`src/rtl/la_rxdiff_pkg.sv`:
```
// Shared types for the differential receiver conditioner: FSM states,
// symbol codes and the zp/zn pair classification.
package la_rxdiff_pkg;

   typedef enum logic [1:0] {
      ST_OFF   = 2'd0,
      ST_ACQ   = 2'd1,
      ST_LOCK  = 2'd2,
      ST_FAULT = 2'd3
   } state_t;

   typedef enum logic [1:0] {
      SYM_ZERO = 2'd0,
      SYM_ONE  = 2'd1,
      SYM_INV  = 2'd2
   } sym_t;

   // {zp, zn} encodings of the two legal differential states
   localparam logic [1:0] PAIR_ONE  = 2'b10;
   localparam logic [1:0] PAIR_ZERO = 2'b01;

   function automatic sym_t classify(input logic p, input logic n);
      sym_t s;
      case ({p, n})
         PAIR_ONE:  s = SYM_ONE;
         PAIR_ZERO: s = SYM_ZERO;
         default:   s = SYM_INV;
      endcase
      return s;
   endfunction

endpackage

```
`src/rtl/la_rxdiff_if.sv`:
```
// Pad-side and core-side signal bundle of la_rxdiff_filter.
// slave = the conditioner, master = whatever drives en/clr and the pad legs.
interface la_rxdiff_if #(
   parameter int CNTW = 8
);
   logic            en;
   logic            ie;
   logic            zp;
   logic            zn;
   logic            clr;
   logic            z;
   logic            valid;
   logic            err;
   logic [CNTW-1:0] errcnt;
   logic            rise;
   logic            fall;

   modport slave (
      input  en, zp, zn, clr,
      output ie, z, valid, err, errcnt, rise, fall
   );

   modport master (
      output en, zp, zn, clr,
      input  ie, z, valid, err, errcnt, rise, fall
   );
endinterface

```
`src/rtl/la_rxdiff_sync.sv`:
```
// SYNCW-deep single-bit synchronizer with synchronous clear.
module la_rxdiff_sync #(
   parameter int SYNCW = 2
) (
   input  logic clk,
   input  logic srst,
   input  logic d,
   output logic q
);
   logic [SYNCW-1:0] sync_reg;

   generate
      for (genvar gi = 0; gi < SYNCW; gi++) begin : g_stage
         always_ff @(posedge clk) begin
            if (srst)
               sync_reg[gi] <= 1'b0;
            else if (gi == 0)
               sync_reg[gi] <= d;
            else
               sync_reg[gi] <= sync_reg[(gi == 0) ? 0 : gi-1];
         end
      end
   endgenerate

   assign q = sync_reg[SYNCW-1];
endmodule

```
`src/rtl/la_rxdiff_filter.sv`:
```
// Differential receiver conditioner: sync, classify, glitch-filter, lock FSM.
// Define LA_RXDIFF_EDGE_EN to build the rise/fall edge pulse outputs.
module la_rxdiff_filter
   import la_rxdiff_pkg::*;
#(
   parameter int SYNCW = 2,
   parameter int FILT  = 4,
   parameter int CNTW  = 8
) (
   input  logic       clk,
   input  logic       rst,
   la_rxdiff_if.slave bus
);
   localparam int            CW      = (FILT > 1) ? $clog2(FILT) : 1;
   localparam logic [CW-1:0] CNT_MAX = CW'(FILT - 1);

   logic            sync_clr, zp_s, zn_s;
   sym_t            sym, cand_reg, cand_next;
   state_t          state_reg, state_next;
   logic [CW-1:0]   cnt_reg, cnt_next;
   logic            filter_run, commit, data_commit, inv_commit, fault_entry;
   logic            ie_reg, z_reg, z_next, err_reg, valid;
   logic [CNTW-1:0] errcnt_reg;

   // Legs are meaningless while the receiver is disabled, so the
   // synchronizers restart from zero on every enable.
   assign sync_clr = rst | ~bus.en;

   la_rxdiff_sync #(.SYNCW(SYNCW)) u_sync_p (.clk(clk), .srst(sync_clr), .d(bus.zp), .q(zp_s));
   la_rxdiff_sync #(.SYNCW(SYNCW)) u_sync_n (.clk(clk), .srst(sync_clr), .d(bus.zn), .q(zn_s));

   assign sym        = classify(zp_s, zn_s);
   assign filter_run = bus.en && (state_reg != ST_OFF);

   // cnt holds run length minus one; a commit fires on every sample that
   // completes (or extends) a run of FILT identical symbols.
   always_comb begin
      cand_next = cand_reg;
      cnt_next  = cnt_reg;
      commit    = 1'b0;
      if (!filter_run) begin
         cand_next = SYM_INV;
         cnt_next  = '0;
      end else if (sym != cand_reg) begin
         cand_next = sym;
         cnt_next  = '0;
         commit    = (FILT == 1);
      end else begin
         if (cnt_reg != CNT_MAX)
            cnt_next = cnt_reg + 1'b1;
         commit = (cnt_next == CNT_MAX);
      end
   end

   assign data_commit = commit && (cand_next != SYM_INV);
   assign inv_commit  = commit && (cand_next == SYM_INV);
   assign fault_entry = inv_commit && ((state_reg == ST_ACQ) || (state_reg == ST_LOCK));

   always_ff @(posedge clk) begin
      if (rst)
         state_reg <= ST_OFF;
      else
         state_reg <= state_next;
   end

   always_comb begin
      state_next = state_reg;
      if (!bus.en) begin
         state_next = ST_OFF;
      end else begin
         case (state_reg)
            ST_OFF: state_next = ST_ACQ;
            ST_ACQ, ST_LOCK, ST_FAULT: begin
               if (data_commit)
                  state_next = ST_LOCK;
               else if (inv_commit)
                  state_next = ST_FAULT;
            end
            default: state_next = ST_OFF;
         endcase
      end
   end

   always_comb begin
      valid = (state_reg == ST_LOCK);
   end

   always_comb begin
      z_next = z_reg;
      if (!bus.en)
         z_next = 1'b0;
      else if (data_commit)
         z_next = (cand_next == SYM_ONE);
   end

   always_ff @(posedge clk) begin
      if (rst) begin
         ie_reg     <= 1'b0;
         z_reg      <= 1'b0;
         cand_reg   <= SYM_INV;
         cnt_reg    <= '0;
         err_reg    <= 1'b0;
         errcnt_reg <= '0;
      end else begin
         ie_reg   <= bus.en;
         z_reg    <= z_next;
         cand_reg <= cand_next;
         cnt_reg  <= cnt_next;
         // A fault entry beats clr, so the coincident case reads as one fresh fault
         if (fault_entry) begin
            err_reg <= 1'b1;
            if (bus.clr)
               errcnt_reg <= CNTW'(1);
            else if (errcnt_reg != '1)
               errcnt_reg <= errcnt_reg + 1'b1;
         end else if (bus.clr) begin
            err_reg    <= 1'b0;
            errcnt_reg <= '0;
         end
      end
   end

   assign bus.ie     = ie_reg;
   assign bus.z      = z_reg;
   assign bus.valid  = valid;
   assign bus.err    = err_reg;
   assign bus.errcnt = errcnt_reg;

`ifdef LA_RXDIFF_EDGE_EN
   logic rise_reg, fall_reg;

   // Only data commits move z towards a pulse; the forced z=0 on disable does not.
   always_ff @(posedge clk) begin
      if (rst) begin
         rise_reg <= 1'b0;
         fall_reg <= 1'b0;
      end else begin
         rise_reg <= data_commit && z_next && !z_reg;
         fall_reg <= data_commit && !z_next && z_reg;
      end
   end

   assign bus.rise = rise_reg;
   assign bus.fall = fall_reg;
`else
   assign bus.rise = 1'b0;
   assign bus.fall = 1'b0;
`endif

endmodule
```
`src/flat_wrapper.sv`:
```
// flat-port wrapper written by rule: the top's interface ports become plain ports
module la_rxdiff_filter_flat import la_rxdiff_pkg::*;
#(
   parameter int SYNCW = 2,
   parameter int FILT  = 4,
   parameter int CNTW  = 8
)
  (clk, rst, bus_en, bus_zp, bus_zn, bus_clr, bus_ie, bus_z, bus_valid, bus_err, bus_errcnt, bus_rise, bus_fall);
  la_rxdiff_if #(.CNTW(CNTW)) bus_i ();
  input  logic clk;
  input  logic rst;
  input wire logic [$bits(bus_i.en)-1:0] bus_en;
  input wire logic [$bits(bus_i.zp)-1:0] bus_zp;
  input wire logic [$bits(bus_i.zn)-1:0] bus_zn;
  input wire logic [$bits(bus_i.clr)-1:0] bus_clr;
  output wire logic [$bits(bus_i.ie)-1:0] bus_ie;
  output wire logic [$bits(bus_i.z)-1:0] bus_z;
  output wire logic [$bits(bus_i.valid)-1:0] bus_valid;
  output wire logic [$bits(bus_i.err)-1:0] bus_err;
  output wire logic [$bits(bus_i.errcnt)-1:0] bus_errcnt;
  output wire logic [$bits(bus_i.rise)-1:0] bus_rise;
  output wire logic [$bits(bus_i.fall)-1:0] bus_fall;
  assign bus_i.en = bus_en;
  assign bus_i.zp = bus_zp;
  assign bus_i.zn = bus_zn;
  assign bus_i.clr = bus_clr;
  assign bus_ie = bus_i.ie;
  assign bus_z = bus_i.z;
  assign bus_valid = bus_i.valid;
  assign bus_err = bus_i.err;
  assign bus_errcnt = bus_i.errcnt;
  assign bus_rise = bus_i.rise;
  assign bus_fall = bus_i.fall;
  la_rxdiff_filter #(.SYNCW(SYNCW), .FILT(FILT), .CNTW(CNTW)) u_core (.clk(clk), .rst(rst), .bus(bus_i));
endmodule
```
`config.mk`:
```
export PLATFORM = asap7
export DESIGN_NAME = la_rxdiff_filter_flat
export DESIGN_NICKNAME = d
export VERILOG_FILES = /design/src/rtl/la_rxdiff_pkg.sv /design/src/rtl/la_rxdiff_if.sv /design/src/rtl/la_rxdiff_sync.sv /design/src/rtl/la_rxdiff_filter.sv /design/src/flat_wrapper.sv
export SDC_FILE = /design/constraint.sdc
export NUM_CORES = 1
export LEC_CHECK = 0
export ABC_AREA = 1
export BUFFER_PORTS_ARGS = -buffer_cell BUFx2_ASAP7_75t_R
export CAP_MARGIN = 20
export CORE_MARGIN = 0.5
export CORE_UTILIZATION = 45
export CORNER = WC
export DETAILED_ROUTE_END_ITERATION = 7
export PLACE_DENSITY = 0.67
export SLEW_MARGIN = 25
export SYNTH_ARGS = -nofsm -noshare
export SYNTH_HDL_FRONTEND = slang
export SYNTH_SLANG_ARGS = --single-unit
```
`constraint.sdc`:
```
# times in ps, capacitances in fF
create_clock -name clk -period 650 [get_ports clk]
set_input_delay 97.5 -clock clk [delete_from_list [all_inputs] [get_ports clk]]
set_output_delay 97.5 -clock clk [all_outputs]
set_load 10 [all_outputs]
```
==> results.sh, run 1 <==
export IMPL_die_w_um=6.92
export IMPL_rsz0062_at_grt="false"
export IMPL_num_io_pins=20
export IMPL_final_area_um2=18.5
export IMPL_stdcell_count=188
export IMPL_grt_usage_pct=6.45
export IMPL_crit_required_ps=698
export IMPL_dp_cells=184
export IMPL_p_leak_nw=219
export IMPL_slowest_stage="DFFHQNx1"
export IMPL_drt_wl_total_um=225
export IMPL_synth_area_top_cells="DFFHQNx1 (39%), NAND2x1 (12%), AOI21x1 (7.4%)"
export IMPL_start_kind="flop"
export IMPL_worstMarginPinSlew_ps=121
export IMPL_dp_hpwl_um=187
export IMPL_dpl_cell_area_um2=18.1
export IMPL_yosys_area_share_simple_pct=33.0
export IMPL_dieArea_um2=47.9
export IMPL_synthXorXnorAreaFrac_pct=6.19
export IMPL_netlist_area_leader_share_pct=38.8
export IMPL_rows=21
export IMPL_max_vdd_ir_drop_mv=1.82
export IMPL_synth_compound_area_share_pct=14.0
export IMPL_largest_reg_flops=8
export IMPL_drt_iter0_markers=16
export IMPL_crit_type="flop to flop"
export IMPL_coreArea_um2=33.1
export IMPL_mostFrequentLayoutCells="INVx1 (23), NAND2x1 (22), DFFHQNx1 (21), BUFx2 (20), NOR2x1 (11)"
export IMPL_clk_pin_slew_worst_paths_ps=58
export IMPL_utilization_pct=56.0
export IMPL_grt_pass1_wl_um=391
export IMPL_start_util_pct=47.8
export IMPL_crit_top_cell="AOI21x1"
export IMPL_min_path_type="input port to flop"
export IMPL_drive_gt1_share_pct=24.7
export IMPL_end_kind="flop"
export IMPL_grt_max_degree=13
export IMPL_cp_max_fo=9
export IMPL_cts_sinks=21
export IMPL_h_tree_depth=1
export IMPL_setup_viol=0
export IMPL_synth_ff_type="DFFHQNx1"
export IMPL_areaGrowthSynthToFinish_pct=17.2
export IMPL_layout_commonest_cell="INVx1"
export IMPL_p_total_mw=0.0529
export IMPL_finClkSkew_ps=6.50
export IMPL_post_cts_resized=0
export IMPL_post_place_ws_ps=190
export IMPL_drt_first_pass_iters=2
export IMPL_route_detailed_wl_per_inst_um=1.20
export IMPL_postRouteAntennaNets=0
export IMPL_gp_congestion=0.485
export IMPL_cp_top_family="compound AO/OA/AOI/OAI gates"
export IMPL_final_period_utilization_pct=72.2
export IMPL_async_flop_share_pct=0
export IMPL_powerDensity_nw_per_um2=2860
export IMPL_status="finished clean"
export IMPL_ys_ff_latch=21
export IMPL_hold_worst_slack_ps=42.1
export IMPL_synth_comb_area_leader="simple AND/OR/NAND/NOR gates"
export IMPL_dieHeight_um=6.92
export IMPL_critical_path_buf_inv_count=1
export IMPL_postCtsSetupBuffers=0
export IMPL_synth_largest_area_cell="DFFHQNx1"
export IMPL_port_buffers=17
export IMPL_cts_tree="built"
export IMPL_vias=983
export IMPL_drv_slew=0
export IMPL_slew_headroom_pct=62.3
export IMPL_fin_nets=153
export IMPL_remaining_drc_errors=0
export IMPL_synthAdderAreaFrac_pct=0
export IMPL_period_minus_slack_ps=469
export IMPL_global_route_overflow_total=0
export IMPL_synth_cell_types=20
export IMPL_syn_cell_area_um2=15.8
export IMPL_path_cells="INVx1, NAND2x1, AOI21x1, OAI21x1, NOR3x2, AOI21x1, NAND2x1, AOI21x1"
export IMPL_viasPerCell=5.23
export IMPL_fin_ws_ps=181
export IMPL_worstPathArrival_ps=518
export IMPL_syn_area_per_cell_um2=0.124
export IMPL_clk_path_buf_depth=2
export IMPL_yosysWarnings=1
export IMPL_max_cap_violations=0
export IMPL_holdBufCountCts=0
export IMPL_cts_buffers_inserted=3
export IMPL_synth_cells=127
export IMPL_setup_tns_ps=0
export IMPL_grt_pass1_vias=973
export IMPL_finalHoldViolations=0
export IMPL_ys_seq_area_share_pct=38.8
export IMPL_clock_latency_ps=70
export IMPL_cts_root_buf="BUFx2"
export IMPL_timing_fmax_mhz=2130
export IMPL_n_antenna_cell=0
export IMPL_slowest_delay_ps=115
export IMPL_fillers=195
## logic make-up after synthesis
group | after synthesis
AND/OR/NAND/NOR | 53
buffers and inverters | 26
flip-flops | 21
AO/OA/AOI/OAI | 20
XOR/XNOR | 6
other | 1
## path summary, 6_finish.rpt
| kind | startpoint | end | slack, ps | depth (start not counted) |
|---|---|---|---|---|
| worst min register to register | u_core.u_sync_p.sync_reg[0] | u_core.u_sync_p.q | 71 | 1 |
| worst min-delay path | bus_zp | u_core.u_sync_p.sync_reg[0] | 42 | 2 |
| worst max register to register | u_core.u_sync_p.q | u_core.bus.errcnt[3] | 181 | 8 |
| worst max-delay path | u_core.u_sync_p.q | u_core.bus.errcnt[3] | 181 | 8 |
## synthesized netlist by cell type (2+ instances only)
cell type,n
INVx1,23
NAND2x1,22
DFFHQNx1,21
NOR2x1,11
AOI21x1,10
AND3x1,6
NAND3x1,5
OA21x2,4
OR3x1,4
XOR2x2,4
AND2x2,3
BUFx2,3
OAI21x1,3
AO21x1,2
## worst register-to-register path, stage delays in order, from the launching register on
cell and delay [ps]:
DFFHQNx1 115, INVx1 43, NAND2x1 36, AOI21x1 30
OAI21x1 42, NOR3x2 55, AOI21x1 75, NAND2x1 29
AOI21x1 23
## layer usage
layer  part of all wire (%)  wire length (um)  vias to the layer above  global-route usage [%]
M1                        -                 -                      423                       -
M2                       46               103                      517                    14.6
M3                       46               103                       31                    11.9
M4                      4.4                10                       12                    2.34
M5                      3.6                 8                        0                    3.15
M6                        0                 0                        0                       0
M7                        0                 0                        -                       0
## cell type report
class	instances	area [um^2]	area share, %
sequential	21	6.12	33.1
tap	42	1.22	6.62
timing repair buffer	17	1.24	6.70
multi-input combinational	79	8.40	45.4
clock buffer	4	0.423	2.29
inverter	23	1.01	5.44
tie	2	0.0875	0.473
## power breakdown
group          switching (mW)  leakage, nW  total [mW]  internal, mW
sequential           0.000242         54.7      0.0305        0.0302
combinational         0.00305          158     0.00433       0.00112
clock                 0.00929         7.07      0.0181       0.00878
Note: power is estimated with default switching activity, not from simulation.
==> run 2, diff against run 1 <==
==> constraint.sdc (replaced) <==
# times in ps, capacitances in fF
create_clock -name clk -period 480 [get_ports clk]
set_input_delay 72 -clock clk [delete_from_list [all_inputs] [get_ports clk]]
set_output_delay 72 -clock clk [all_outputs]
set_load 10 [all_outputs]
==> results.sh, run 2 (synthesized netlist as in run 1, its figures left out) <==
export IMPL_coreArea_um2=33.1
export IMPL_fin_ws_ps=49.6
export IMPL_postRouteAntennaNets=0
export IMPL_cp_top_family="compound AO/OA/AOI/OAI gates"
export IMPL_worstPathArrival_ps=480
export IMPL_fillers=185
export IMPL_crit_required_ps=530
export IMPL_port_buffers=17
export IMPL_die_w_um=6.92
export IMPL_post_place_ws_ps=57.1
export IMPL_powerDensity_nw_per_um2=3840
export IMPL_timing_fmax_mhz=2320
export IMPL_grt_pass1_wl_um=400
export IMPL_critical_path_buf_inv_count=1
export IMPL_post_cts_resized=0
export IMPL_wl_m2_um=96
export IMPL_n_antenna_cell=0
export IMPL_clock_latency_ps=71
export IMPL_global_route_overflow_total=0
export IMPL_route_detailed_wl_per_inst_um=1.17
export IMPL_clk_pin_slew_worst_paths_ps=56
export IMPL_utilization_pct=56.2
export IMPL_areaGrowthSynthToFinish_pct=17.6
export IMPL_max_cap_violations=0
export IMPL_remaining_drc_errors=0
export IMPL_fin_nets=154
export IMPL_grt_usage_pct=6.61
export IMPL_gp_congestion=0.485
export IMPL_grt_pass1_vias=982
export IMPL_cts_root_buf="BUFx2"
export IMPL_slew_headroom_pct=62.3
export IMPL_vias=999
export IMPL_viasPerCell=5.29
export IMPL_dieArea_um2=47.9
export IMPL_p_leak_nw=222
export IMPL_crit_top_cell="AOI21x1"
export IMPL_status="finished clean"
export IMPL_hold_worst_slack_ps=17.2
export IMPL_drt_wl_total_um=222
export IMPL_drt_iter0_markers=4
export IMPL_cts_buffers_inserted=3
export IMPL_finClkSkew_ps=6.19
export IMPL_top_layer="M5"
export IMPL_slowest_stage="DFFHQNx1"
export IMPL_rsz0062_at_grt="false"
export IMPL_max_vdd_ir_drop_mv=2.36
export IMPL_clk_path_buf_depth=2
export IMPL_stdcell_count=189
export IMPL_postCtsSetupBuffers=0
export IMPL_worstMarginPinSlew_ps=121
export IMPL_holdBufCountCts=0
export IMPL_dp_hpwl_um=182
export IMPL_final_area_um2=18.6
export IMPL_grt_max_degree=13
export IMPL_seq_area_um2=6.12
export IMPL_path_cells="INVx1, NAND2x1, AOI21x1, OAI21x1, NOR3x2, AOI21x1, NAND2x1, AOI21x1"
export IMPL_slowest_delay_ps=115
export IMPL_drv_slew=0
export IMPL_start_kind="flop"
export IMPL_cp_max_fo=7
export IMPL_min_path_type="input port to flop"
export IMPL_mostFrequentLayoutCells="INVx1 (23), NAND2x1 (22), BUFx2 (21), DFFHQNx1 (21), NOR2x1 (11)"
export IMPL_num_io_pins=20
export IMPL_layout_commonest_cell="INVx1"
export IMPL_wl_m4_um=15
export IMPL_wl_m3_um=102
export IMPL_final_period_utilization_pct=89.7
export IMPL_cts_tree="built"
export IMPL_dp_cells=185
export IMPL_finalHoldViolations=0
export IMPL_setup_viol=0
export IMPL_h_tree_depth=1
export IMPL_drive_gt1_share_pct=25.2
export IMPL_multiInputGateArea_um2=8.40
export IMPL_largest_reg_flops=8
export IMPL_cts_sinks=21
export IMPL_p_total_mw=0.0714
export IMPL_drt_first_pass_iters=2
export IMPL_dpl_cell_area_um2=18.2
export IMPL_period_minus_slack_ps=430
export IMPL_start_util_pct=47.8
export IMPL_end_kind="flop"
export IMPL_crit_type="flop to flop"
export IMPL_dieHeight_um=6.92
export IMPL_setup_tns_ps=0
export IMPL_rows=21
## run 2: area by class of cell
cell class                      instances  area share [%]
Sequential cell                        21            33.0
Tie cell                                2           0.471
Inverter                               23            5.42
Multi-Input combinational cell         79            45.2
Timing Repair Buffer                   18            7.06
Clock buffer                            4            2.28
Tap cell                               42            6.59
## run 2: worst reg2reg max path, stage delays in order, from the launching register on
cell,delay (ps)
DFFHQNx1,115
INVx1,42
NAND2x1,35
AOI21x1,30
OAI21x1,42
NOR3x2,29
AOI21x1,64
NAND2x1,32
AOI21x1,21
## run 2: worst paths after layout
check,startpoint,end,slack [ps],depth (start not counted)
worst min-delay path,bus_zn,u_core.u_sync_n.sync_reg[0],17,2
worst max-delay path,u_core.u_sync_p.q,u_core.bus.errcnt[3],50,8
worst min register to register,u_core.u_sync_p.sync_reg[0],u_core.u_sync_p.q,71,1
worst max register to register,u_core.u_sync_p.q,u_core.bus.errcnt[3],50,8
## run 2: routing by layer
layer  GRT usage, %  up-vias
M1                -      425
M2             15.0      520
M3             12.0       41
M4             2.60       13
M5             3.15        0
M6                0        0
M7                0        -
## run 2: power by group
group          internal [mW]  switching (mW)
Clock                 0.0119          0.0124
Sequential            0.0409        0.000317
Combinational        0.00152         0.00415
==> run 3, diff against run 2 <==
--- a/config.mk
+++ b/config.mk
@@ -8,11 +8,13 @@
 export ABC_AREA = 1
 export BUFFER_PORTS_ARGS = -buffer_cell BUFx2_ASAP7_75t_R
 export CAP_MARGIN = 20
+export CELL_PAD_IN_SITES_DETAIL_PLACEMENT = 0
+export CELL_PAD_IN_SITES_GLOBAL_PLACEMENT = 1
 export CORE_MARGIN = 0.5
-export CORE_UTILIZATION = 45
+export CORE_UTILIZATION = 43
 export CORNER = WC
 export DETAILED_ROUTE_END_ITERATION = 7
-export PLACE_DENSITY = 0.67
+export PLACE_DENSITY_LB_ADDON = 0.1
 export SLEW_MARGIN = 25
 export SYNTH_ARGS = -nofsm -noshare
 export SYNTH_HDL_FRONTEND = slang
==> results.sh, run 3 (synthesized netlist as in run 1, its figures left out) <==
export IMPL_h_tree_depth=1
export IMPL_start_util_pct=44.3
export IMPL_port_buffers=17
export IMPL_start_kind="flop"
export IMPL_num_io_pins=20
export IMPL_path_cells="INVx1, NAND2x1, AOI21x1, OAI21x1, NOR3x2, AOI21x1, NAND2x1, AOI21x1"
export IMPL_cp_top_family="compound AO/OA/AOI/OAI gates"
export IMPL_worstPathArrival_ps=484
export IMPL_cts_sinks=21
export IMPL_status="finished clean"
export IMPL_crit_top_cell="AOI21x1"
export IMPL_final_area_um2=18.5
export IMPL_drive_gt1_share_pct=25.2
export IMPL_drt_first_pass_iters=2
export IMPL_holdBufCountCts=0
export IMPL_remaining_drc_errors=0
export IMPL_clk_pin_slew_worst_paths_ps=57
export IMPL_clk_path_buf_depth=2
export IMPL_slew_headroom_pct=61.5
export IMPL_min_delay_start="bus_zp"
export IMPL_stdcell_count=191
export IMPL_powerDensity_nw_per_um2=3580
export IMPL_post_cts_resized=0
export IMPL_areaGrowthSynthToFinish_pct=17.2
export IMPL_gp_congestion=0.482
export IMPL_hold_worst_slack_ps=17.5
export IMPL_startpoint="u_core.u_sync_p.q"
export IMPL_grt_max_degree=12
export IMPL_postCtsSetupBuffers=0
export IMPL_grt_usage_pct=6.31
export IMPL_dp_cells=187
export IMPL_min_path_type="input port to flop"
export IMPL_final_period_utilization_pct=90.6
export IMPL_end_kind="flop"
export IMPL_coreArea_um2=35.6
export IMPL_timing_fmax_mhz=2300
export IMPL_drt_iter0_markers=11
export IMPL_dieArea_um2=49.8
export IMPL_critical_path_buf_inv_count=1
export IMPL_largest_reg_flops=8
export IMPL_n_antenna_cell=0
export IMPL_cts_root_buf="BUFx2"
export IMPL_mostFrequentLayoutCells="INVx1 (23), NAND2x1 (22), BUFx2 (22), DFFHQNx1 (21), NOR2x1 (11)"
export IMPL_rows=22
export IMPL_dp_hpwl_um=185
export IMPL_slowest_stage="DFFHQNx1"
export IMPL_dpl_cell_area_um2=18.2
export IMPL_viasPerCell=5.14
export IMPL_postRouteAntennaNets=0
export IMPL_layout_commonest_cell="INVx1"
export IMPL_rsz0062_at_grt="false"
export IMPL_drt_wl_total_um=227
export IMPL_max_cap_violations=0
export IMPL_p_leak_nw=218
export IMPL_crit_type="flop to flop"
export IMPL_die_w_um=7.06
export IMPL_grt_pass1_wl_um=391
export IMPL_cp_max_fo=7
export IMPL_max_vdd_ir_drop_mv=1.08
export IMPL_fin_nets=154
export IMPL_route_detailed_wl_per_inst_um=1.19
export IMPL_rr_startpoint="u_core.u_sync_p.q"
export IMPL_p_total_mw=0.0662
export IMPL_vias=982
export IMPL_cts_buffers_inserted=3
export IMPL_global_route_overflow_total=0
export IMPL_setup_viol=0
export IMPL_drv_slew=0
export IMPL_slowest_delay_ps=116
export IMPL_finClkSkew_ps=5.83
export IMPL_crit_required_ps=529
export IMPL_dieHeight_um=7.06
export IMPL_finalHoldViolations=0
export IMPL_grt_pass1_vias=952
export IMPL_worstMarginPinSlew_ps=123
export IMPL_clock_latency_ps=70
export IMPL_cts_tree="built"
export IMPL_setup_tns_ps=0
export IMPL_period_minus_slack_ps=435
==> run 3: changes by cell type in the layout (fill, tap and decap cells not counted) <==
| cell | previous run | this run |
|---|---|---|
| BUFx2 | 21 | 22 |
| BUFx10 | 1 | 0 |
==> run 3: power by group <==
group	internal [mW]	total, mW	switching [mW]	leakage [nW]
clock	0.00662	0.0191	0.0125	3.77
combinational	0.00152	0.00583	0.00415	160
sequential	0.0409	0.0413	0.000323	54.7
==> run 3: final timing paths <==
kind	end	slack [ps]	depth (start not counted)
min	u_core.u_sync_p.sync_reg[0]	18	2
max	u_core.bus.errcnt[5]	45	8
max reg2reg	u_core.bus.errcnt[5]	45	8
min reg2reg	u_core.u_sync_n.q	72	1
==> run 3: metal layers <==
layer	wire length, um	vias up	track usage (%)	share of wire, %
M7	0	-	0	0
M1	-	426	-	-
M5	6	0	1.97	2.6
M6	0	0	0	0
M3	104	33	11.4	46
M4	12	12	2.28	5.3
M2	104	511	15.4	46
==> run 3: layout make-up <==
type                    instances  area (um^2)
well taps                      44         1.28
repair buffers                 18         1.31
flip-flops and latches         21         6.12
inverters                      23         1.01
fillers                       202         17.1
clock buffers                   4        0.292
multi-input cells              79         8.40
tie cells                       2       0.0875
==> run 3: metrics by stage <==
stage	worst slack, ps	util (%)
finish	45.1	52.0
global route	25.5	52.0
CTS	44.8	52.0
detailed placement	54.8	51.1
global placement	61.4	51.1
floorplan	48.2	-
